File: config.mk
export PLATFORM = ihp-sg13g2
export DESIGN_NAME = mem_bus_arbiter_flat
export DESIGN_NICKNAME = d
export VERILOG_FILES = /design/src/rtl/mem_bus_pkg.sv /design/src/rtl/mem_bus_arbiter_if.sv /design/src/rtl/rr_arbiter_2.sv /design/src/rtl/mem_bus_arbiter.sv /design/src/flat_wrapper.sv
export SDC_FILE = /design/constraint.sdc
export NUM_CORES = 1
export LEC_CHECK = 0
export BUFFER_PORTS_ARGS = -buffer_cell sg13g2_buf_2
export CORE_ASPECT_RATIO = 1.2
export CORE_MARGIN = 20
export CORE_UTILIZATION = 45
export CTS_CLUSTER_SIZE = 4
export DETAILED_ROUTE_END_ITERATION = 8
export PLACE_DENSITY = 0.9
export REMOVE_ABC_BUFFERS = 1
export SYNTH_ARGS = -nofsm -noshare
export SYNTH_HDL_FRONTEND = slang
export SYNTH_SLANG_ARGS = --single-unit
File: constraint.sdc
create_clock -name clock -period 1.75 [get_ports clock]
set_clock_uncertainty 0.2 [all_clocks]
set_input_delay 0.0875 -clock clock [delete_from_list [all_inputs] [get_ports clock]]
set_output_delay 0.0875 -clock clock [all_outputs]
set_load 0.05 [all_outputs]
File: src/rtl/mem_bus_pkg.sv
// mem_bus_pkg: shared widths, request field offsets, FSM encoding and block-address helper for mem_bus_arbiter.
package mem_bus_pkg;
    localparam int ADDR_W       = 16;
    localparam int DATA_W       = 8;
    localparam int BLOCK_W      = 16;
    localparam int REQ_WE_BIT   = 24;
    localparam int REQ_DATA_LSB = 16;
    localparam int REQ_ADDR_LSB = 0;
    localparam int REQ_W        = 1 + DATA_W + ADDR_W;

    typedef enum logic [1:0] {
        ST_IDLE    = 2'd0,
        ST_ISSUE   = 2'd1,
        ST_RESPOND = 2'd2
    } state_t;

    // Two bytes per block: clearing bit 0 never wraps, so 65535 maps to 65534.
    function automatic logic [ADDR_W-1:0] block_addr(input logic [ADDR_W-1:0] addr);
        return addr & ~{{(ADDR_W-1){1'b0}}, 1'b1};
    endfunction
endpackage

File: src/rtl/mem_bus_arbiter_if.sv
// mem_bus_arbiter_if: cache-side, memory-side and status signals of the two-port memory-bus arbiter.
interface mem_bus_arbiter_if;
    import mem_bus_pkg::*;

    logic [REQ_W-1:0]   cpu_request_0;
    logic [REQ_W-1:0]   cpu_request_1;
    logic               cpu_request_ready_0;
    logic               cpu_request_ready_1;
    logic [BLOCK_W-1:0] response_0;
    logic [BLOCK_W-1:0] response_1;
    logic               response_ready_0;
    logic               response_ready_1;
    logic [REQ_W-1:0]   memory_request;
    logic               memory_request_ready;
    logic [BLOCK_W-1:0] memory_response;
    logic               memory_response_ready;
    logic [ADDR_W-1:0]  invalidate_address_0;
    logic [ADDR_W-1:0]  invalidate_address_1;
    logic               invalidate_valid_0;
    logic               invalidate_valid_1;
    logic               grant;
    logic               busy;

    modport master (
        input  cpu_request_0, cpu_request_1, cpu_request_ready_0, cpu_request_ready_1,
        input  memory_response, memory_response_ready,
        output response_0, response_1, response_ready_0, response_ready_1,
        output memory_request, memory_request_ready,
        output invalidate_address_0, invalidate_address_1, invalidate_valid_0, invalidate_valid_1,
        output grant, busy
    );

    modport slave (
        output cpu_request_0, cpu_request_1, cpu_request_ready_0, cpu_request_ready_1,
        output memory_response, memory_response_ready,
        input  response_0, response_1, response_ready_0, response_ready_1,
        input  memory_request, memory_request_ready,
        input  invalidate_address_0, invalidate_address_1, invalidate_valid_0, invalidate_valid_1,
        input  grant, busy
    );
endinterface

File: src/rtl/rr_arbiter_2.sv
// rr_arbiter_2: two-way round-robin picker; a tie goes to the port that did not win last.
module rr_arbiter_2 (
    input  logic       clk,
    input  logic       rst,
    input  logic [1:0] i_req,
    input  logic       i_en,
    output logic       o_idx,
    output logic       o_valid,
    output logic       o_last
);
    logic r_last;

    assign o_valid = |i_req;
    assign o_idx   = &i_req ? ~r_last : i_req[1];
    assign o_last  = r_last;

    // Resets to 1 so port 0 wins the first tie.
    always_ff @(posedge clk or posedge rst) begin
        if (rst)
            r_last <= 1'b1;
        else if (i_en && o_valid)
            r_last <= o_idx;
    end
endmodule

File: src/rtl/mem_bus_arbiter.sv
// mem_bus_arbiter: round-robin two-cache memory arbiter with IDLE/ISSUE/RESPOND sequencing.
// Define MEM_BUS_INVALIDATE_EN to broadcast a block invalidate to the other cache on every write.
module mem_bus_arbiter
    import mem_bus_pkg::*;
(
    input logic               clock,
    input logic               reset,
    mem_bus_arbiter_if.master bus
);
    state_t             r_state;
    logic [REQ_W-1:0]   r_mem_req;
    logic [BLOCK_W-1:0] r_resp_0;
    logic [BLOCK_W-1:0] r_resp_1;
    logic               r_resp_rdy_0;
    logic               r_resp_rdy_1;
    logic               r_mrr_prev;
    logic               w_idle;
    logic               w_idx;
    logic               w_valid;
    logic               w_last;
    logic               w_accept;
    logic [REQ_W-1:0]   w_sel_req;

    assign w_idle    = (r_state == ST_IDLE);
    assign w_sel_req = w_idx ? bus.cpu_request_1 : bus.cpu_request_0;
    // Only a fresh rising level is consumed, so a level left over from the last transaction is ignored.
    assign w_accept  = (r_state == ST_ISSUE) && bus.memory_response_ready && !r_mrr_prev;

    rr_arbiter_2 u_rr (
        .clk     (clock),
        .rst     (reset),
        .i_req   ({bus.cpu_request_ready_1, bus.cpu_request_ready_0}),
        .i_en    (w_idle),
        .o_idx   (w_idx),
        .o_valid (w_valid),
        .o_last  (w_last)
    );

    always_ff @(posedge clock or posedge reset) begin
        if (reset) begin
            r_state      <= ST_IDLE;
            r_mem_req    <= '0;
            r_resp_0     <= '0;
            r_resp_1     <= '0;
            r_resp_rdy_0 <= 1'b0;
            r_resp_rdy_1 <= 1'b0;
            r_mrr_prev   <= 1'b0;
        end else begin
            r_mrr_prev   <= bus.memory_response_ready;
            r_resp_rdy_0 <= 1'b0;
            r_resp_rdy_1 <= 1'b0;
            case (r_state)
                ST_IDLE: begin
                    if (w_valid) begin
                        r_mem_req <= w_sel_req;
                        r_state   <= ST_ISSUE;
                    end
                end
                ST_ISSUE: begin
                    if (w_accept) begin
                        if (w_last) begin
                            r_resp_1     <= bus.memory_response;
                            r_resp_rdy_1 <= 1'b1;
                        end else begin
                            r_resp_0     <= bus.memory_response;
                            r_resp_rdy_0 <= 1'b1;
                        end
                        r_state <= ST_RESPOND;
                    end
                end
                default: r_state <= ST_IDLE;
            endcase
        end
    end

    assign bus.response_0           = r_resp_0;
    assign bus.response_1           = r_resp_1;
    assign bus.response_ready_0     = r_resp_rdy_0;
    assign bus.response_ready_1     = r_resp_rdy_1;
    assign bus.memory_request       = r_mem_req;
    assign bus.memory_request_ready = (r_state == ST_ISSUE);
    assign bus.grant                = w_last;
    assign bus.busy                 = !w_idle;

`ifdef MEM_BUS_INVALIDATE_EN
    logic [ADDR_W-1:0] r_inv_addr_0;
    logic [ADDR_W-1:0] r_inv_addr_1;
    logic              r_inv_v_0;
    logic              r_inv_v_1;
    logic              w_inv;

    // Raised on the accepting edge so the strobe lines up with the writer's response pulse.
    assign w_inv = w_accept && r_mem_req[REQ_WE_BIT];

    always_ff @(posedge clock or posedge reset) begin
        if (reset) begin
            r_inv_addr_0 <= '0;
            r_inv_addr_1 <= '0;
            r_inv_v_0    <= 1'b0;
            r_inv_v_1    <= 1'b0;
        end else begin
            r_inv_v_0 <= w_inv && w_last;
            r_inv_v_1 <= w_inv && !w_last;
            if (w_inv && w_last)
                r_inv_addr_0 <= block_addr(r_mem_req[REQ_ADDR_LSB +: ADDR_W]);
            if (w_inv && !w_last)
                r_inv_addr_1 <= block_addr(r_mem_req[REQ_ADDR_LSB +: ADDR_W]);
        end
    end

    assign bus.invalidate_address_0 = r_inv_addr_0;
    assign bus.invalidate_address_1 = r_inv_addr_1;
    assign bus.invalidate_valid_0   = r_inv_v_0;
    assign bus.invalidate_valid_1   = r_inv_v_1;
`else
    assign bus.invalidate_address_0 = '0;
    assign bus.invalidate_address_1 = '0;
    assign bus.invalidate_valid_0   = 1'b0;
    assign bus.invalidate_valid_1   = 1'b0;
`endif
endmodule

File: src/flat_wrapper.sv
// flat-port wrapper written by rule: the top's interface ports become plain ports
module mem_bus_arbiter_flat import mem_bus_pkg::*;
  (clock, reset, bus_cpu_request_0, bus_cpu_request_1, bus_cpu_request_ready_0, bus_cpu_request_ready_1, bus_memory_response, bus_memory_response_ready, bus_response_0, bus_response_1, bus_response_ready_0, bus_response_ready_1, bus_memory_request, bus_memory_request_ready, bus_invalidate_address_0, bus_invalidate_address_1, bus_invalidate_valid_0, bus_invalidate_valid_1, bus_grant, bus_busy);
  mem_bus_arbiter_if bus_i ();
  input logic clock;
  input logic reset;
  input wire logic [$bits(bus_i.cpu_request_0)-1:0] bus_cpu_request_0;
  input wire logic [$bits(bus_i.cpu_request_1)-1:0] bus_cpu_request_1;
  input wire logic [$bits(bus_i.cpu_request_ready_0)-1:0] bus_cpu_request_ready_0;
  input wire logic [$bits(bus_i.cpu_request_ready_1)-1:0] bus_cpu_request_ready_1;
  input wire logic [$bits(bus_i.memory_response)-1:0] bus_memory_response;
  input wire logic [$bits(bus_i.memory_response_ready)-1:0] bus_memory_response_ready;
  output wire logic [$bits(bus_i.response_0)-1:0] bus_response_0;
  output wire logic [$bits(bus_i.response_1)-1:0] bus_response_1;
  output wire logic [$bits(bus_i.response_ready_0)-1:0] bus_response_ready_0;
  output wire logic [$bits(bus_i.response_ready_1)-1:0] bus_response_ready_1;
  output wire logic [$bits(bus_i.memory_request)-1:0] bus_memory_request;
  output wire logic [$bits(bus_i.memory_request_ready)-1:0] bus_memory_request_ready;
  output wire logic [$bits(bus_i.invalidate_address_0)-1:0] bus_invalidate_address_0;
  output wire logic [$bits(bus_i.invalidate_address_1)-1:0] bus_invalidate_address_1;
  output wire logic [$bits(bus_i.invalidate_valid_0)-1:0] bus_invalidate_valid_0;
  output wire logic [$bits(bus_i.invalidate_valid_1)-1:0] bus_invalidate_valid_1;
  output wire logic [$bits(bus_i.grant)-1:0] bus_grant;
  output wire logic [$bits(bus_i.busy)-1:0] bus_busy;
  assign bus_i.cpu_request_0 = bus_cpu_request_0;
  assign bus_i.cpu_request_1 = bus_cpu_request_1;
  assign bus_i.cpu_request_ready_0 = bus_cpu_request_ready_0;
  assign bus_i.cpu_request_ready_1 = bus_cpu_request_ready_1;
  assign bus_i.memory_response = bus_memory_response;
  assign bus_i.memory_response_ready = bus_memory_response_ready;
  assign bus_response_0 = bus_i.response_0;
  assign bus_response_1 = bus_i.response_1;
  assign bus_response_ready_0 = bus_i.response_ready_0;
  assign bus_response_ready_1 = bus_i.response_ready_1;
  assign bus_memory_request = bus_i.memory_request;
  assign bus_memory_request_ready = bus_i.memory_request_ready;
  assign bus_invalidate_address_0 = bus_i.invalidate_address_0;
  assign bus_invalidate_address_1 = bus_i.invalidate_address_1;
  assign bus_invalidate_valid_0 = bus_i.invalidate_valid_0;
  assign bus_invalidate_valid_1 = bus_i.invalidate_valid_1;
  assign bus_grant = bus_i.grant;
  assign bus_busy = bus_i.busy;
  mem_bus_arbiter u_core (.clock(clock), .reset(reset), .bus(bus_i));
endmodule
File: ihp-sg13g2_excerpts/config.mk
# Excerpt of ihp-sg13g2/config.mk
# A value set with ?= is a default, which the design's own settings replace.
export DONT_USE_CELLS += \
sg13g2_lgcp_1 \
sg13g2_sighold \
sg13g2_slgcp_1 \
sg13g2_dfrbp_2
export CORE_MARGIN ?= 17.5
export PLACE_DENSITY ?= 0.65
export MIN_ROUTING_LAYER    ?= Metal2
export MAX_ROUTING_LAYER    ?= Metal5
File: ihp-sg13g2_excerpts/tech.lef
# Excerpt of ihp-sg13g2/lef/sg13g2_tech.lef
LAYER Metal1
  TYPE ROUTING ;
  DIRECTION HORIZONTAL ;
  PITCH 0.42 ;
  WIDTH 0.16 ;
END Metal1
LAYER Metal2
  TYPE ROUTING ;
  DIRECTION VERTICAL ;
  PITCH 0.48 ;
  WIDTH 0.20 ;
END Metal2
LAYER Metal3
  TYPE ROUTING ;
  DIRECTION HORIZONTAL ;
  PITCH 0.42 ;
  WIDTH 0.20 ;
END Metal3
LAYER Metal4
  TYPE ROUTING ;
  DIRECTION VERTICAL ;
  PITCH 0.48 ;
  WIDTH 0.20 ;
END Metal4
LAYER Metal5
  TYPE ROUTING ;
  DIRECTION HORIZONTAL ;
  PITCH 0.42 ;
  WIDTH 0.20 ;
END Metal5
# Excerpt of ihp-sg13g2/lef/sg13g2_stdcell.lef
SITE CoreSite
  CLASS CORE ;
  SIZE 0.48 BY 3.78 ;
END CoreSite
File: ihp-sg13g2_excerpts/setRC.tcl
# Excerpt of ihp-sg13g2/setRC.tcl
# Resistance in kohm and capacitance in pF, per um of wire. Final timing uses extracted values instead.
set_layer_rc -layer Metal2 -resistance 2.53519E-03 -capacitance 1.69121E-04
set_layer_rc -layer Metal3 -resistance 1.54329E-03 -capacitance 1.82832E-04
set_layer_rc -layer Metal4 -resistance 6.31424E-04 -capacitance 1.66454E-04
set_layer_rc -layer Metal5 -resistance 6.84051E-04 -capacitance 8.57431E-05
set_wire_rc -signal -resistance 2.07259E-03 -capacitance 1.73072E-04
set_wire_rc -clock -resistance 2.48603E-03 -capacitance 1.44812E-04
File: ihp-sg13g2_excerpts/cells.lib
/* Parts of the Liberty data used for synthesis and timing (excerpt, values as in the source).
   Cells: for some kinds of gate, the type with the most total area after synthesis (run 1). Some
   cells of the worst setup path after synthesis (run 1) are included. Delay tables are given for
   some arcs of that path. Other cells, attributes and tables are omitted. */
/* ihp-sg13g2/lib/sg13g2_stdcell_typ_1p20V_25C.lib */
library (sg13g2_stdcell_typ_1p20V_25C) {
  delay_model : table_lookup;
  capacitive_load_unit (1,pf);
  leakage_power_unit : "1pW";
  time_unit : "1ns";
  voltage_unit : "1V";
  input_threshold_pct_fall : 50;
  input_threshold_pct_rise : 50;
  nom_temperature : 25;
  nom_voltage : 1.2;
  output_threshold_pct_fall : 50;
  output_threshold_pct_rise : 50;
  slew_lower_threshold_pct_fall : 20;
  slew_lower_threshold_pct_rise : 20;
  slew_upper_threshold_pct_fall : 80;
  slew_upper_threshold_pct_rise : 80;
  operating_conditions (sg13g2_stdcell_typ_1p20V_25C) {
    process : 1;
    temperature : 25;
    voltage : 1.2;
  }
  lu_table_template (TIMING_DELAY_7x7ds1) {
    variable_1 : input_net_transition;
    variable_2 : total_output_net_capacitance;
  }
  cell (sg13g2_a221oi_1) {
    area : 14.5152;
    cell_leakage_power : 157.856;
    pin (Y) {
      direction : "output";
      function : "!((A1*A2)+(B1*B2)+C1)";
    }
    pin (A1) {
      direction : "input";
      capacitance : 0.00296655;
      rise_capacitance : 0.00294125;
      fall_capacitance : 0.00299185;
    }
    pin (A2) {
      direction : "input";
      capacitance : 0.00300247;
      rise_capacitance : 0.00305076;
      fall_capacitance : 0.00295419;
    }
    pin (B1) {
      direction : "input";
      capacitance : 0.00292453;
      rise_capacitance : 0.00291621;
      fall_capacitance : 0.00293285;
    }
    pin (B2) {
      direction : "input";
      capacitance : 0.00302059;
      rise_capacitance : 0.00308525;
      fall_capacitance : 0.00295594;
    }
    pin (C1) {
      direction : "input";
      capacitance : 0.0028559;
      rise_capacitance : 0.00293337;
      fall_capacitance : 0.00277843;
    }
  }
  cell (sg13g2_buf_1) {
    area : 7.2576;
    cell_leakage_power : 110.317;
    pin (X) {
      direction : "output";
      function : "A";
    }
    pin (A) {
      direction : "input";
      capacitance : 0.00226339;
      rise_capacitance : 0.00229273;
      fall_capacitance : 0.00223405;
    }
  }
  cell (sg13g2_dfrbpq_1) {
    area : 48.9888;
    cell_leakage_power : 510.516;
    pin (Q) {
      direction : "output";
      function : "IQ";
    }
    pin (CLK) {
      direction : "input";
      capacitance : 0.00276968;
      rise_capacitance : 0.00296935;
      fall_capacitance : 0.00253673;
    }
    pin (D) {
      direction : "input";
      capacitance : 0.00141962;
      rise_capacitance : 0.00140953;
      fall_capacitance : 0.00142972;
    }
    pin (RESET_B) {
      direction : "input";
      capacitance : 0.00508666;
      rise_capacitance : 0.00509659;
      fall_capacitance : 0.00507838;
    }
    ff (IQ,IQN) {
      clear : "RESET_B'";
      clocked_on : "CLK";
      next_state : "D";
    }
  }
  cell (sg13g2_inv_1) {
    area : 5.4432;
    pin (Y) {
      direction : "output";
      function : "!(A)";
      timing () {
        related_pin : "A";
        timing_sense : negative_unate;
        timing_type : combinational;
        cell_rise (TIMING_DELAY_7x7ds1) {
          index_1 ("0.0186, 0.0966, 0.174, 0.3294, 0.6408, 1.263, 2.5074");
          index_2 ("0.001, 0.0234, 0.039, 0.0648, 0.108, 0.18, 0.3");
          values ( \
            "0.0205647, 0.0848969, 0.128137, 0.199515, 0.318905, 0.518173, 0.849492", \
            "0.0398334, 0.127379, 0.172342, 0.243951, 0.363448, 0.563548, 0.894211", \
            "0.0494593, 0.16103, 0.211237, 0.285953, 0.405855, 0.604919, 0.93662", \
            "0.06145, 0.213087, 0.276414, 0.363301, 0.491278, 0.693125, 1.02497", \
            "0.0755205, 0.288689, 0.374069, 0.487653, 0.64212, 0.86334, 1.20383", \
            "0.0904964, 0.386189, 0.508826, 0.663145, 0.869187, 1.1435, 1.52963", \
            "0.103076, 0.507299, 0.680755, 0.904929, 1.19043, 1.56201, 2.05537" \
          );
        }
      }
    }
    pin (A) {
      direction : "input";
      capacitance : 0.00286745;
      rise_capacitance : 0.0029192;
      fall_capacitance : 0.00281571;
    }
  }
  cell (sg13g2_mux2_1) {
    area : 18.144;
    cell_leakage_power : 246.339;
    pin (X) {
      direction : "output";
      function : "(!S*A0)+(S*A1)";
    }
    pin (A0) {
      direction : "input";
      capacitance : 0.00278055;
      rise_capacitance : 0.00282301;
      fall_capacitance : 0.00273808;
    }
    pin (A1) {
      direction : "input";
      capacitance : 0.00288461;
      rise_capacitance : 0.0029269;
      fall_capacitance : 0.00284232;
    }
    pin (S) {
      direction : "input";
      capacitance : 0.00505031;
      rise_capacitance : 0.00509659;
      fall_capacitance : 0.00500403;
    }
  }
  cell (sg13g2_nand3_1) {
    area : 9.072;
    pin (Y) {
      direction : "output";
      function : "!(A*B*C)";
      timing () {
        related_pin : "B";
        timing_sense : negative_unate;
        timing_type : combinational;
        cell_fall (TIMING_DELAY_7x7ds1) {
          index_1 ("0.0186, 0.0966, 0.174, 0.3294, 0.6408, 1.263, 2.5074");
          index_2 ("0.001, 0.0234, 0.039, 0.0648, 0.108, 0.18, 0.3");
          values ( \
            "0.0533148, 0.188643, 0.281644, 0.435409, 0.692412, 1.12095, 1.83511", \
            "0.0793009, 0.223065, 0.316535, 0.470481, 0.727995, 1.15692, 1.87092", \
            "0.0964369, 0.254611, 0.349713, 0.504202, 0.761771, 1.19054, 1.9057", \
            "0.119542, 0.308527, 0.411013, 0.569884, 0.82877, 1.25777, 1.97299", \
            "0.151558, 0.395689, 0.514605, 0.689952, 0.960926, 1.39386, 2.10871", \
            "0.19783, 0.52577, 0.675432, 0.886294, 1.19177, 1.65365, 2.38264", \
            "0.268195, 0.709684, 0.911292, 1.18024, 1.55747, 2.09096, 2.88425" \
          );
        }
      }
    }
    pin (A) {
      direction : "input";
      capacitance : 0.00287977;
      rise_capacitance : 0.00291574;
      fall_capacitance : 0.0028438;
    }
    pin (B) {
      direction : "input";
      capacitance : 0.00300949;
      rise_capacitance : 0.00311491;
      fall_capacitance : 0.00290407;
    }
    pin (C) {
      direction : "input";
      capacitance : 0.00297917;
      rise_capacitance : 0.00310025;
      fall_capacitance : 0.00285809;
    }
  }
  cell (sg13g2_o21ai_1) {
    area : 9.072;
    cell_leakage_power : 126.64;
    pin (Y) {
      direction : "output";
      function : "!((A1+A2)*B1)";
    }
    pin (A1) {
      direction : "input";
      capacitance : 0.00337155;
      rise_capacitance : 0.00346418;
      fall_capacitance : 0.00327892;
    }
    pin (A2) {
      direction : "input";
      capacitance : 0.0033406;
      rise_capacitance : 0.00352754;
      fall_capacitance : 0.00315366;
    }
    pin (B1) {
      direction : "input";
      capacitance : 0.00320963;
      rise_capacitance : 0.00329962;
      fall_capacitance : 0.00311964;
    }
  }
}
Word level (Yosys, flattened, before mapping)
Index checks and enable logic that the tools add are counted.
W data, S select, Z words.
Storage, ports and cells
  output and inout bits: 96
  bits in latches: 0
  register bits after elaboration: 63
  input bits: 71
  word-level logic and storage cells: 35
  RAM bits: 0
  memories kept: 0
  bits in read-only memories: 0
Cells by class
  shift-type cells: 0
  multiplexer cells: 11
  multipliers: 0
  bitwise logic cells: 1
  div/mod/pow operators: 0
  equal/unequal tests: 3
  add/sub/neg operators: 0
  reductions and logical operators: 12
  $lt $le $gt $ge: 0
Operators with widths (number)
  $mux W25: 1
  $mux W1: 7
  $reduce_and A2 Y1: 3
  $reduce_and A3 Y1: 2
  $mux W2: 2
  $ne A2 B1 Y1 const B: 2
  $pmux W2 S2: 1
  $logic_and A1 B1 Y1: 3
  $eq A2 B1 Y1 const B: 1
  $logic_not A1 Y1: 2
  $logic_not A2 Y1: 1
  $reduce_or A2 Y1: 1
  $not A1 Y1: 1

Depth between registers and ports, before layout
Gate-level depths: netlist (run 1).
  depth after elaboration: 5
  depth in mapped cells: 7
  depth with buffers taken out: 5

Hierarchy
Synthesis (run 1) repeated with hierarchy kept, for this count alone.
Second synthesis, totals
  cells, all modules: 210
  area, all modules: 5120.2 µm²
Modules (own cells, without submodules)
  mem_bus_arbiter: area each 5009.6 µm², cells an instance 201, sequential area each 3037.3 µm², instances 1
  rr_arbiter_2: area each 110.7 µm², cells an instance 9, sequential area each 49.0 µm², instances 1

Worst setup path before layout (run 1)
No wires, ideal clock.
  kind: register to register
  start: register u_core.r_state[1]
  end: register u_core.r_resp_0[0], in the netlist u_core.bus.response_0[0]
  clock period less this slack: 1.336 ns
  data arrival time: 1.012 ns
  library setup time: 0.123 ns
  path slack: 0.414 ns
  stages on the path, launching flop included: 8
  buffers on the path: 2
  data required time: 1.427 ns
  cell sequence: dfrbpq_1 nand2b_2 inv_1 nand3_1 buf_4 inv_1 buf_8 mux2_1
Between the ends
  word-level cells in the longest chain between the ends: 4
Ends and longest elaborated chain
  start, declared: line mem_bus_arbiter.sv:10  | state_t r_state;
  start signal, assigned: line mem_bus_arbiter.sv:41  | r_state <= ST_IDLE;
  start signal, assigned: line mem_bus_arbiter.sv:56  | r_state <= ST_ISSUE;
  start signal, assigned: line mem_bus_arbiter.sv:68  | r_state <= ST_RESPOND;
  $eq A2 B1 Y1 *
  named net bus_memory_request_ready: line flat_wrapper.sv:18  | output wire logic [$bits(bus_i.memory_request_ready)-1:0] bus_memory_request_ready;
  $logic_and A1 B1 Y1 (2 in series): line mem_bus_arbiter.sv:27  | assign w_accept = (r_state == ST_ISSUE) && bus.memory_response_ready && !r_mrr_prev;
  $reduce_and A3 Y1 (no source line) *
  end signal, assigned: line mem_bus_arbiter.sv:65  | r_resp_0 <= bus.memory_response;
  end, declared: line mem_bus_arbiter.sv:12  | logic [BLOCK_W-1:0] r_resp_0;
Mark *: on every way through the listed nets, which the timed path passes. The rest lies on a longest branch.
A chain may end at the register's enable or synchronous reset.

Worst setup path after layout (run 1)
  start: input bus_cpu_request_ready_0
  end: register u_core.r_mem_req[1], in the netlist u_core.bus.memory_request[1]
Between the ends
  word-level cells in the longest chain between the ends: 3
  elaborated cells between the ends (all ways): 5
  classes of those cells: mux (2); reduce/logical (3)
Ends and longest elaborated chain
  start, declared: line flat_wrapper.sv:9  | input wire logic [$bits(bus_i.cpu_request_ready_0)-1:0] bus_cpu_request_ready_0;
  $reduce_and A2 Y1: line rr_arbiter_2.sv:14  | assign o_idx = &i_req ? ~r_last : i_req[1];
  $mux W1: line rr_arbiter_2.sv:14
  $mux W25: line mem_bus_arbiter.sv:25  | assign w_sel_req = w_idx ? bus.cpu_request_1 : bus.cpu_request_0;
  end signal, assigned: line mem_bus_arbiter.sv:55  | r_mem_req <= w_sel_req;
  end, declared: line mem_bus_arbiter.sv:11  | logic [REQ_W-1:0] r_mem_req;
Parallel ways exist; a longest one is shown, timed or not.

The excerpt's cells in the synthesized netlist (run 1)
Cells by type
  dfrbpq_1: number 63, area of all instances 3086.3 µm²
  mux2_1: number 25, area of all instances 453.6 µm²
  buf_1: number 52, area of all instances 377.4 µm²
  a221oi_1: number 25, area of all instances 362.9 µm²
  o21ai_1: number 28, area of all instances 254.0 µm²
  inv_1: number 31, area of all instances 168.7 µm²
  nand3_1: number 1, area of all instances 9.1 µm²
  other types (14): number 74, area of all instances 840.9 µm²
  total: number 299, area of all instances 5552.9 µm²

Cell delays on the worst setup path before layout (run 1)
No wires, ideal clock.
Start of the path
  kind: register to register
  clock arrival at the launching flip-flop: 0.0000 ns
Arc by arc
  dfrbpq_1: arc CLK -> Q, transitions rise -> fall, input transition 0.0000 ns, load capacitance 0.0044 pF, arc delay 0.1536 ns, output arrival 0.1536 ns
  nand2b_2: arc A_N -> Y, transitions fall -> fall, input transition 0.0242 ns, load capacitance 0.0149 pF, arc delay 0.1186 ns, output arrival 0.2722 ns
  inv_1: arc A -> Y, transitions fall -> rise, input transition 0.0604 ns, load capacitance 0.0531 pF, arc delay 0.1910 ns, output arrival 0.4632 ns
  nand3_1: arc B -> Y, transitions rise -> fall, input transition 0.2216 ns, load capacitance 0.0036 pF, arc delay 0.1226 ns, output arrival 0.5857 ns
  buf_4: arc A -> X, transitions fall -> fall, input transition 0.0796 ns, load capacitance 0.0328 pF, arc delay 0.1140 ns, output arrival 0.6998 ns
  inv_1: arc A -> Y, transitions fall -> rise, input transition 0.0412 ns, load capacitance 0.0138 pF, arc delay 0.0668 ns, output arrival 0.7666 ns
  buf_8: arc A -> X, transitions rise -> rise, input transition 0.0667 ns, load capacitance 0.0473 pF, arc delay 0.0975 ns, output arrival 0.8640 ns
  mux2_1: arc S -> X, transitions rise -> fall, input transition 0.0386 ns, load capacitance 0.0014 pF, arc delay 0.1484 ns, output arrival 1.0125 ns
End of the path
  data arrival time: 1.0125 ns
  data required time: 1.4266 ns
  path slack: 0.4142 ns

==> impl_metrics.py, run 1 <==
metrics = {
    "drt": {
        "wirelength_um": 17150,
        "drc": 0,
        "wl_metal4_um": 744,
        "antenna_left": 0,
        "top_layer_used": "Metal4",
        "drt-initial-drc-count": 206,
        "wl_metal2_um": 8890,
        "wl_per_cell_um": 31.36,
        "firstDrtPassIters": 4,
        "vias": 3133,
        "wl_metal3_um": 7518,
        "viasPerCell": 5.728,
    },
    "clock_tree": {
        "clock_sinks": 63,
        "clock_latency_ns": 0.33,
        "clockRootBuffer": "buf_4",
        "cts_tree": "built",
        "htree_levels": 4,
        "clkTransAtPathRegs_ns": 0.03,
        "clockBufferDepth": 2,
        "cts_buffers": 17,
    },
    "grt": {
        "grt_pass1_vias": 3215,
        "grt_max_degree": 17,
        "grt_pass1_wl_um": 24600,
        "grt_usage_pct": 10.00,
        "grt-ovfl-total": 0,
        "antenna_found_initial": 0,
    },
    "outcome": {
        "violations": "max-fanout violations",
        "status": "finished, violations left",
    },
    "sta": {
        "fmax_mhz": 588.7,
        "setup_viol": 0,
        "maxSlewViolCount": 0,
        "drv_fanout": 1,
        "finalHoldViolCount": 0,
        "period_needed_ns": 1.699,
        "setup_tns_ns": 0,
        "final.period_utilization_pct": 97.07,
        "hold_ws_ns": 0.04950,
        "relSlewSlack_pct": 86.13,
        "grt_setup_unrepaired": "false",
        "worst_pin_slew_ns": 0.3479,
    },
    "placed_design": {
        "globalplace.congestion": 0.5970,
        "dp.cells": 449,
        "port-buffer-count": 132,
        "hpwl_um": 11970,
        "placed_area_um2": 6838,
    },
    "floorplan": {
        "die_h_um": 161.7,
        "start_util_pct": 47.02,
        "dieArea_um2": 22870,
        "die_w_um": 141.4,
        "num_rows": 31,
        "core_area_um2": 11810,
        "tapCellCount": 0,
        "io_pins": 167,
    },
    "final_layout": {
        "syn_to_final_growth_pct": 53.97,
        "drive_gt1_share_pct": 29.80,
        "nets": 619,
        "seq_area_um2": 3086,
        "multi_input_area_um2": 1825,
        "final_cells": 547,
        "fillers": 500,
        "layout_commonest_cell": "buf_2",
        "layout_common_cells": "buf_2, dlygate4sd3_1, dfrbpq_1, buf_1, tielo",
        "final_area_um2": 8551,
        "antenna_cells": 0,
    },
    "worst_setup_path": {
        "required_ns": 1.75,
        "start_kind": "primary input",
        "worstPathArrival_ns": 1.70,
        "critPathMaxFanout": 8,
        "end_kind": "flip-flop",
        "crit_type": "in -> reg",
    },
    "flow_run": {
        "max_cap_violations": 0,
    },
    "power": {
        "power_density_nw_per_um2": 866.0,
        "p_leak_nw": 289.4,
        "totalPowerFinal_mw": 7.406,
        "peakVddDrop_uv": 12960,
    },
    "synthesis": {
        "yosys.area.top_type": "dfrbpq_1",
        "yosys_warnings": 1,
        "yosys-top-cells-area": "dfrbpq_1, mux2_1, buf_1, a221oi_1, a22oi_1",
        "yosys.area.top_type_share_pct": 55.58,
        "synth.avg_cell_area_um2": 18.57,
        "yosys_register_bits": 63,
        "syn-cell-area_um2": 5554,
        "syn_inst": 299,
        "yosysUniqueCellTypes": 21,
        "yosysSeqAreaShare_pct": 55.58,
        "synth_flop_cell": "dfrbpq_1",
    },
    "hold_path": {
        "hold_class": "in -> reg",
    },
}
cell type report:
class | count | share of cell area (%)
flip-flops and latches | 63 | 36.09
multi-input cells | 145 | 21.35
repair buffers | 256 | 33.06
clock buffers | 17 | 4.583
inverters | 31 | 1.973
clock inverters | 1 | 0.06365
tie cells | 34 | 2.886
state kept, by name (all words and copies together), names as in the netlist:
name	flops
u_core.bus.memory_request	25
u_core.u_rr.o_last	1
u_core.bus.response_1	16
u_core.bus.response_0	16
u_core.bus.response_ready_0	1
u_core.r_state	2
u_core.r_mrr_prev	1
u_core.bus.response_ready_1	1
cell usage after synthesis, types with 2 or more instances:
master,n
buf_2,4
buf_8,2
o21ai_1,28
dfrbpq_1,63
nand2b_1,2
a221oi_1,25
nor2b_1,2
and2_1,25
mux2_1,25
inv_1,31
a22oi_1,25
mux2_2,7
buf_1,52
kinds of logic (layout without fill, tap and decap cells):
group                  after synthesis  count (layout)  synth area share, %
AND/OR/NAND/NOR                     34              34                5.783
multiplexers                        32              32                10.68
AO/OA/AOI/OAI                       79              79                16.22
buffers and inverters               90             305                11.60
other                                1              34               0.1307
flip-flops                          63              63                55.58
layer usage:
metal   vias to the layer above  global-route usage, %
Metal5                        -                      0
Metal3                      122                  14.93
Metal4                        0                 0.4077
Metal2                     1478                  26.01
Metal1                     1533                      -
through the flow:
| stage | setup slack, ns | util [%] |
|---|---|---|
| after global placement | 0.4600 | 57.90 |
| final | 0.05135 | 72.40 |
| after global routing | 0.02883 | 72.40 |
| after floorplan | 0.1146 | - |
| after detailed placement | 0.3818 | 57.90 |
| after CTS | 0.08861 | 72.18 |
path summary, 6_finish.rpt:
check                      cells past startpoint                                 startpoint                                   endpoint  slack [ns]
max in group asynchronous                      5                                      reset       u_core.bus.response_1[9]$_DFFE_PP0P_        0.56
max                                            8                    bus_cpu_request_ready_0   u_core.bus.memory_request[1]$_DFFE_PP0P_        0.05
min reg2reg                                    2  u_core.bus.memory_request[13]$_DFFE_PP0P_  u_core.bus.memory_request[13]$_DFFE_PP0P_        0.10
max reg2reg                                    6              u_core.r_state[0]$_DFFE_PP0P_   u_core.bus.memory_request[1]$_DFFE_PP0P_        0.07
min in group asynchronous                      3                                      reset       u_core.bus.response_0[3]$_DFFE_PP0P_        0.27
min                                            2                  bus_memory_response_ready                u_core.r_mrr_prev$_DFF_PP0_        0.05
where the power goes:
part	switching [mW]	internal, mW	total (mW)
sequential	0.255	2.87	3.12
clock	0.400	0.689	1.09
combinational	1.98	1.21	3.20
worst max-delay path: stages:
cell and delay [ns]:
dlygate4sd3_1 0.36, buf_2 0.09, inv_1 0.09, buf_1 0.17, buf_1 0.17, a221oi_1 0.23
a22oi_1 0.10, dlygate4sd3_1 0.41
what timing repair did:
action                                  in CTS  in global routing
gates resized for setup                      0                  2
endpoints found under the setup margin       0                  9
setup buffers                                0                  0
hold buffers                                79                  1
hold endpoints to repair                    64                  1
Note: power is estimated with default switching activity, not from simulation.
==> inputs of run 2 (changes only) <==
--- a/config.mk
+++ b/config.mk
@@ -5,7 +5,7 @@
 export SDC_FILE = /design/constraint.sdc
 export NUM_CORES = 1
 export LEC_CHECK = 0
-export BUFFER_PORTS_ARGS = -buffer_cell sg13g2_buf_2
+export BUFFER_PORTS_ARGS = -buffer_cell sg13g2_buf_4
 export CORE_ASPECT_RATIO = 1.2
 export CORE_MARGIN = 20
 export CORE_UTILIZATION = 45
==> run 2 against run 1 <==
Effect of this change:
- register-to-register slack about the same
- die area unchanged
- global-route usage up 0.37 points
- via count down 0.96%
- critical path depth down 3
- the run still ends with max-fanout violations unresolved
- combinational power up 11%
- largest power group unchanged
- cell area up 7.0%
- core utilization up 5.1 points
==> impl_metrics.py, run 2 (synthesis results as in run 1) <==
metrics = {
    "sta": {
        "fmax_mhz": 598.3,
        "period_needed_ns": 1.672,
        "relSlewSlack_pct": 85.55,
        "fin_ws_ns": 0.07848,
        "worst_pin_slew_ns": 0.3624,
        "drv_fanout": 1,
        "setup_tns_ns": 0,
        "setup_viol": 0,
        "finalHoldViolCount": 0,
        "maxSlewViolCount": 0,
        "grt_setup_unrepaired": "false",
        "final.period_utilization_pct": 95.52,
    },
    "clock_tree": {
        "htree_levels": 4,
        "clockRootBuffer": "buf_4",
        "clock_latency_ns": 0.32,
        "clkTransAtPathRegs_ns": 0.03,
        "clock_sinks": 63,
        "clockBufferDepth": 2,
        "cts_tree": "built",
        "cts_setup_buffers": 0,
        "cts_buffers": 17,
    },
    "floorplan": {
        "start_util_pct": 47.02,
        "core_area_um2": 11810,
        "dieArea_um2": 22870,
        "num_rows": 31,
        "io_pins": 167,
        "die_w_um": 141.4,
        "die_h_um": 161.7,
        "tapCellCount": 0,
    },
    "final_layout": {
        "syn_to_final_growth_pct": 64.78,
        "antenna_cells": 0,
        "final_area_um2": 9152,
        "layout_commonest_cell": "buf_4",
        "utilization_pct": 77.48,
        "layout_common_cells": "buf_4, dlygate4sd3_1, dfrbpq_1, buf_1, tielo",
        "largest_register_ffs": 25,
        "nets": 611,
        "drive_gt1_share_pct": 30.06,
    },
    "grt": {
        "grt_pass1_vias": 3197,
        "grt_pass1_wl_um": 25580,
        "antenna_found_initial": 0,
        "grt_usage_pct": 10.37,
        "grt-ovfl-total": 0,
        "grt_max_degree": 17,
    },
    "flow_run": {
        "max_cap_violations": 0,
    },
    "worst_setup_path": {
        "required_ns": 1.75,
        "end_kind": "flip-flop",
        "start_kind": "flip-flop",
        "worstPathArrival_ns": 1.68,
        "crit_type": "reg -> reg",
        "critPathMaxFanout": 8,
    },
    "placed_design": {
        "hpwl_um": 11970,
        "dp_worst_setup_slack_ns": 0.3869,
        "placed_area_um2": 7570,
        "port-buffer-count": 132,
        "globalplace.congestion": 0.6020,
    },
    "power": {
        "totalPowerFinal_mw": 7.795,
        "p_leak_nw": 271.7,
        "power_switching_mw": 2.691,
        "power_density_nw_per_um2": 851.8,
        "p_clk_share_pct": 14.1,
        "power_frac_seq_pct": 40.5,
        "peakVddDrop_uv": 12890,
        "p_sw_share_pct": 34.53,
        "pwr-share-comb_pct": 45.5,
        "internal-power_mw": 5.104,
    },
    "drt": {
        "drc": 0,
        "antenna_left": 0,
        "viasPerCell": 5.757,
        "vias": 3103,
        "drt-initial-drc-count": 237,
        "wirelength_um": 17250,
        "firstDrtPassIters": 4,
        "wl_per_cell_um": 32.00,
    },
    "hold_path": {
        "hold_class": "in -> reg",
    },
    "outcome": {
        "violations": "max-fanout violations",
        "status": "finished, violations left",
    },
}
run 2: metal layers:
metal	wire, µm	track usage (%)
Metal3	7597	15.73
Metal4	590	0.2038
Metal5	13	0
Metal2	9048	26.87
run 2: repair_timing:
action	in CTS	in global routing
hold buffers	71	1
setup endpoints to repair	0	20
hold endpoints to repair	66	1
resized for setup	0	2
run 2: stage by stage:
stage               cells  hold slack, ns
CTS                   538         0.02638
floorplan             273        -0.08027
detailed placement    449        -0.01336
global placement      449        -0.01339
global route          539         0.02846
finish                539         0.03821
run 2: final cells by class:
class | count | area (µm²)
multi-input combinational | 145 | 1825
clock buffer | 17 | 391.9
inverter | 31 | 168.7
fill | 434 | 2660
timing repair buffer | 248 | 3427
clock inverter | 1 | 5.443
sequential | 63 | 3086
tie | 34 | 246.8
run 2: worst paths after layout:
path,start,end,slack (ns),cells past startpoint
max reg2reg,u_core.u_rr.o_last$_DFFE_PP1P_,u_core.bus.memory_request[8]$_DFFE_PP0P_,0.08,5
max in group asynchronous,reset,u_core.bus.response_1[8]$_DFFE_PP0P_,0.48,5
min,bus_memory_response_ready,u_core.r_mrr_prev$_DFF_PP0_,0.04,2
min in group asynchronous,reset,u_core.bus.memory_request[7]$_DFFE_PP0P_,0.27,3
min reg2reg,u_core.bus.memory_request[0]$_DFFE_PP0P_,u_core.bus.memory_request[0]$_DFFE_PP0P_,0.11,2
max,u_core.u_rr.o_last$_DFFE_PP1P_,u_core.bus.memory_request[8]$_DFFE_PP0P_,0.08,5
run 2: critical path: stages (launching register included):
cell	delay [ns]
dfrbpq_1	0.23
nand2b_2	0.21
buf_1	0.19
a221oi_1	0.20
a22oi_1	0.11
dlygate4sd3_1	0.41
run 2: power groups by stage:
stage / sequential (mW) / clock (mW) / combinational (mW)
6_report: 3.16 / 1.10 / 3.54
4_1_cts: 3.13 / 1.10 / 3.48
3_3_place_gp: 3.12 / 0 / 2.98
5_1_grt: 3.21 / 1.16 / 3.71
2_1_floorplan: 4.12 / 0 / 0.777
3_5_place_dp: 3.13 / 0 / 3.04
==> inputs of run 3 (changes only) <==
==> constraint.sdc (replaced) <==
create_clock -name clock -period 1.6 [get_ports clock]
set_clock_uncertainty 0.2 [all_clocks]
set_input_delay 0.08 -clock clock [delete_from_list [all_inputs] [get_ports clock]]
set_output_delay 0.08 -clock clock [all_outputs]
set_load 0.05 [all_outputs]
==> run 3 against run 2 <==
Effect of this change:
- the run still ends with max-fanout violations unresolved
- global-route usage hardly changed
- total power is 4.5% higher
- first-iteration DRC count is 17% higher
- combinational power hardly changed
- final cell count is 0.37% lower
- setup slack worse by 0.0070 ns
- sequential share of layout area hardly changed
- clock power is 7% higher
- die area stayed put
- core utilization is 0.077 points lower
- cell area hardly changed
- critical path depth is 3 higher
- largest power group unchanged
==> impl_metrics.py, run 3 (synthesis results as in run 1) <==
metrics = {
    "outcome": {
        "status": "finished, violations left",
        "violations": "max-fanout violations",
    },
    "clock_tree": {
        "clock_latency_ns": 0.33,
        "clockRootBuffer": "buf_4",
        "clkTransAtPathRegs_ns": 0.03,
        "cts_tree": "built",
        "clock_sinks": 63,
        "clockBufferDepth": 2,
        "cts_buffers": 17,
        "htree_levels": 4,
        "cts_setup_buffers": 0,
    },
    "drt": {
        "wl_metal2_um": 8631,
        "top_layer_used": "Metal4",
        "antenna_left": 0,
        "drt-initial-drc-count": 277,
        "wl_metal4_um": 886,
        "wirelength_um": 17130,
        "drc": 0,
        "wl_metal3_um": 7615,
        "wl_per_cell_um": 31.91,
        "viasPerCell": 5.678,
        "vias": 3049,
        "firstDrtPassIters": 4,
    },
    "final_layout": {
        "largest_register_ffs": 25,
        "seq_area_um2": 3086,
        "nets": 609,
        "layout_commonest_cell": "buf_4",
        "layout_common_cells": "buf_4, dlygate4sd3_1, dfrbpq_1, tielo, buf_1",
        "drive_gt1_share_pct": 31.10,
        "final_cells": 537,
        "final_area_um2": 9143,
        "multi_input_area_um2": 1820,
        "antenna_cells": 0,
        "utilization_pct": 77.40,
        "fillers": 399,
        "syn_to_final_growth_pct": 64.62,
    },
    "power": {
        "power_density_nw_per_um2": 891.1,
        "pwr-share-comb_pct": 43.1,
        "peakVddDrop_uv": 7961,
        "power_frac_seq_pct": 42.3,
        "totalPowerFinal_mw": 8.147,
        "p_leak_nw": 279.3,
        "power_switching_mw": 2.869,
        "p_sw_share_pct": 35.22,
        "p_clk_share_pct": 14.5,
        "internal-power_mw": 5.277,
    },
    "flow_run": {
        "max_cap_violations": 0,
    },
    "floorplan": {
        "die_h_um": 161.7,
        "dieArea_um2": 22870,
        "start_util_pct": 47.02,
        "tapCellCount": 0,
        "num_rows": 31,
        "io_pins": 167,
        "die_w_um": 141.4,
        "core_area_um2": 11810,
    },
    "sta": {
        "maxSlewViolCount": 0,
        "worst_pin_slew_ns": 0.2404,
        "finalHoldViolCount": 0,
        "setup_viol": 0,
        "fmax_mhz": 654.2,
        "period_needed_ns": 1.528,
        "drv_fanout": 1,
        "final.period_utilization_pct": 95.53,
        "grt_setup_unrepaired": "false",
        "relSlewSlack_pct": 90.41,
    },
    "worst_setup_path": {
        "reg2reg_setup_slack_ns": 0.12,
        "required_ns": 1.61,
        "cp-endpoint": "u_core.bus.memory_request[21]$_DFFE_PP0P_",
        "crit_type": "in -> reg",
        "critPathMaxFanout": 8,
        "rr_endpoint": "u_core.bus.memory_request[13]$_DFFE_PP0P_",
        "worstPathArrival_ns": 1.53,
        "worstSetupStartpoint": "bus_cpu_request_ready_1",
        "r2r-start": "u_core.u_rr.o_last$_DFFE_PP1P_",
        "start_kind": "primary input",
        "reg2reg_depth": 4,
        "end_kind": "flip-flop",
    },
    "placed_design": {
        "dp.cells": 446,
        "globalplace.congestion": 0.5974,
        "port-buffer-count": 132,
        "hpwl_um": 11980,
        "placed_area_um2": 7546,
    },
    "grt": {
        "grt_pass1_wl_um": 25570,
        "grt_max_degree": 17,
        "antenna_found_initial": 0,
        "grt_pass1_vias": 3271,
        "grt_usage_pct": 10.41,
        "grt-ovfl-total": 0,
    },
    "hold_path": {
        "hold_class": "in -> reg",
    },
}
==> run 3: cell types whose count changed in the layout (fill, tap and decap cells not counted) <==
cell,change
dlygate4sd3_1,+1
buf_4,+1
buf_8,-1
buf_1,-9
buf_2,+6
nand2b_1,+1
nand2b_2,-1
==> run 3: through the flow <==
stage	setup WS, ns	hold slack [ns]	setup TNS (ns)
finish	0.07153	0.03785	0
global route	0.03082	0.01646	0
CTS	0.07078	0.02905	0
detailed placement	0.2465	-0.01975	0
global placement	0.2830	-0.02118	0
floorplan	-0.03537	-0.08777	-0.3537
==> run 3: metal layers <==
metal	up-vias	track usage (%)
Metal2	1420	27.19
Metal3	116	15.67
Metal4	0	0.1631
Metal1	1513	-
Metal5	-	0
==> run 3: what timing repair did <==
item                                    CTS  global route
resized for setup                         0             3
endpoints found under the hold margin    64             0
endpoints found under the setup margin    0             2
hold buffers                             73             0
==> run 3: area by class of cell <==
class / count / share of cell area [%]
inverters: 31 / 1.846
flip-flops and latches: 63 / 33.76
clock inverters: 1 / 0.05954
multi-input cells: 145 / 19.90
repair buffers: 246 / 37.45
tie cells: 34 / 2.699
clock buffers: 17 / 4.287
==> run 3: how the worst min path moves through the flow <==
stage	startpoint	end	slack (ns)	cells past startpoint
3_5_place_dp	bus_memory_response_ready	u_core.r_mrr_prev$_DFF_PP0_	-0.02	1
6_report	bus_memory_response_ready	u_core.r_mrr_prev$_DFF_PP0_	0.04	2
4_1_cts	bus_memory_response_ready	u_core.r_mrr_prev$_DFF_PP0_	0.03	2
3_3_place_gp	bus_memory_response_ready	u_core.r_mrr_prev$_DFF_PP0_	-0.02	1
5_1_grt	bus_memory_response_ready	u_core.r_mrr_prev$_DFF_PP0_	0.02	2
2_1_floorplan	bus_memory_response_ready	u_core.r_mrr_prev$_DFF_PP0_	-0.09	0
==> run 3: worst max-delay path, stage by stage <==
cell           delay, ns
dlygate4sd3_1       0.36
buf_4               0.09
buf_1               0.13
buf_2               0.15
and2_1              0.10
a221oi_1            0.14
a22oi_1             0.08
dlygate4sd3_1       0.40
==> run 3: power groups by stage <==
stage                     combinational [mW]  clock, mW  sequential [mW]
after CTS                               3.48       1.19             3.43
after floorplan                        0.850          0             4.51
after detailed placement                3.31          0             3.45
final                                   3.52       1.18             3.45
after global placement                  3.26          0             3.41
after global routing                    3.70       1.26             3.50
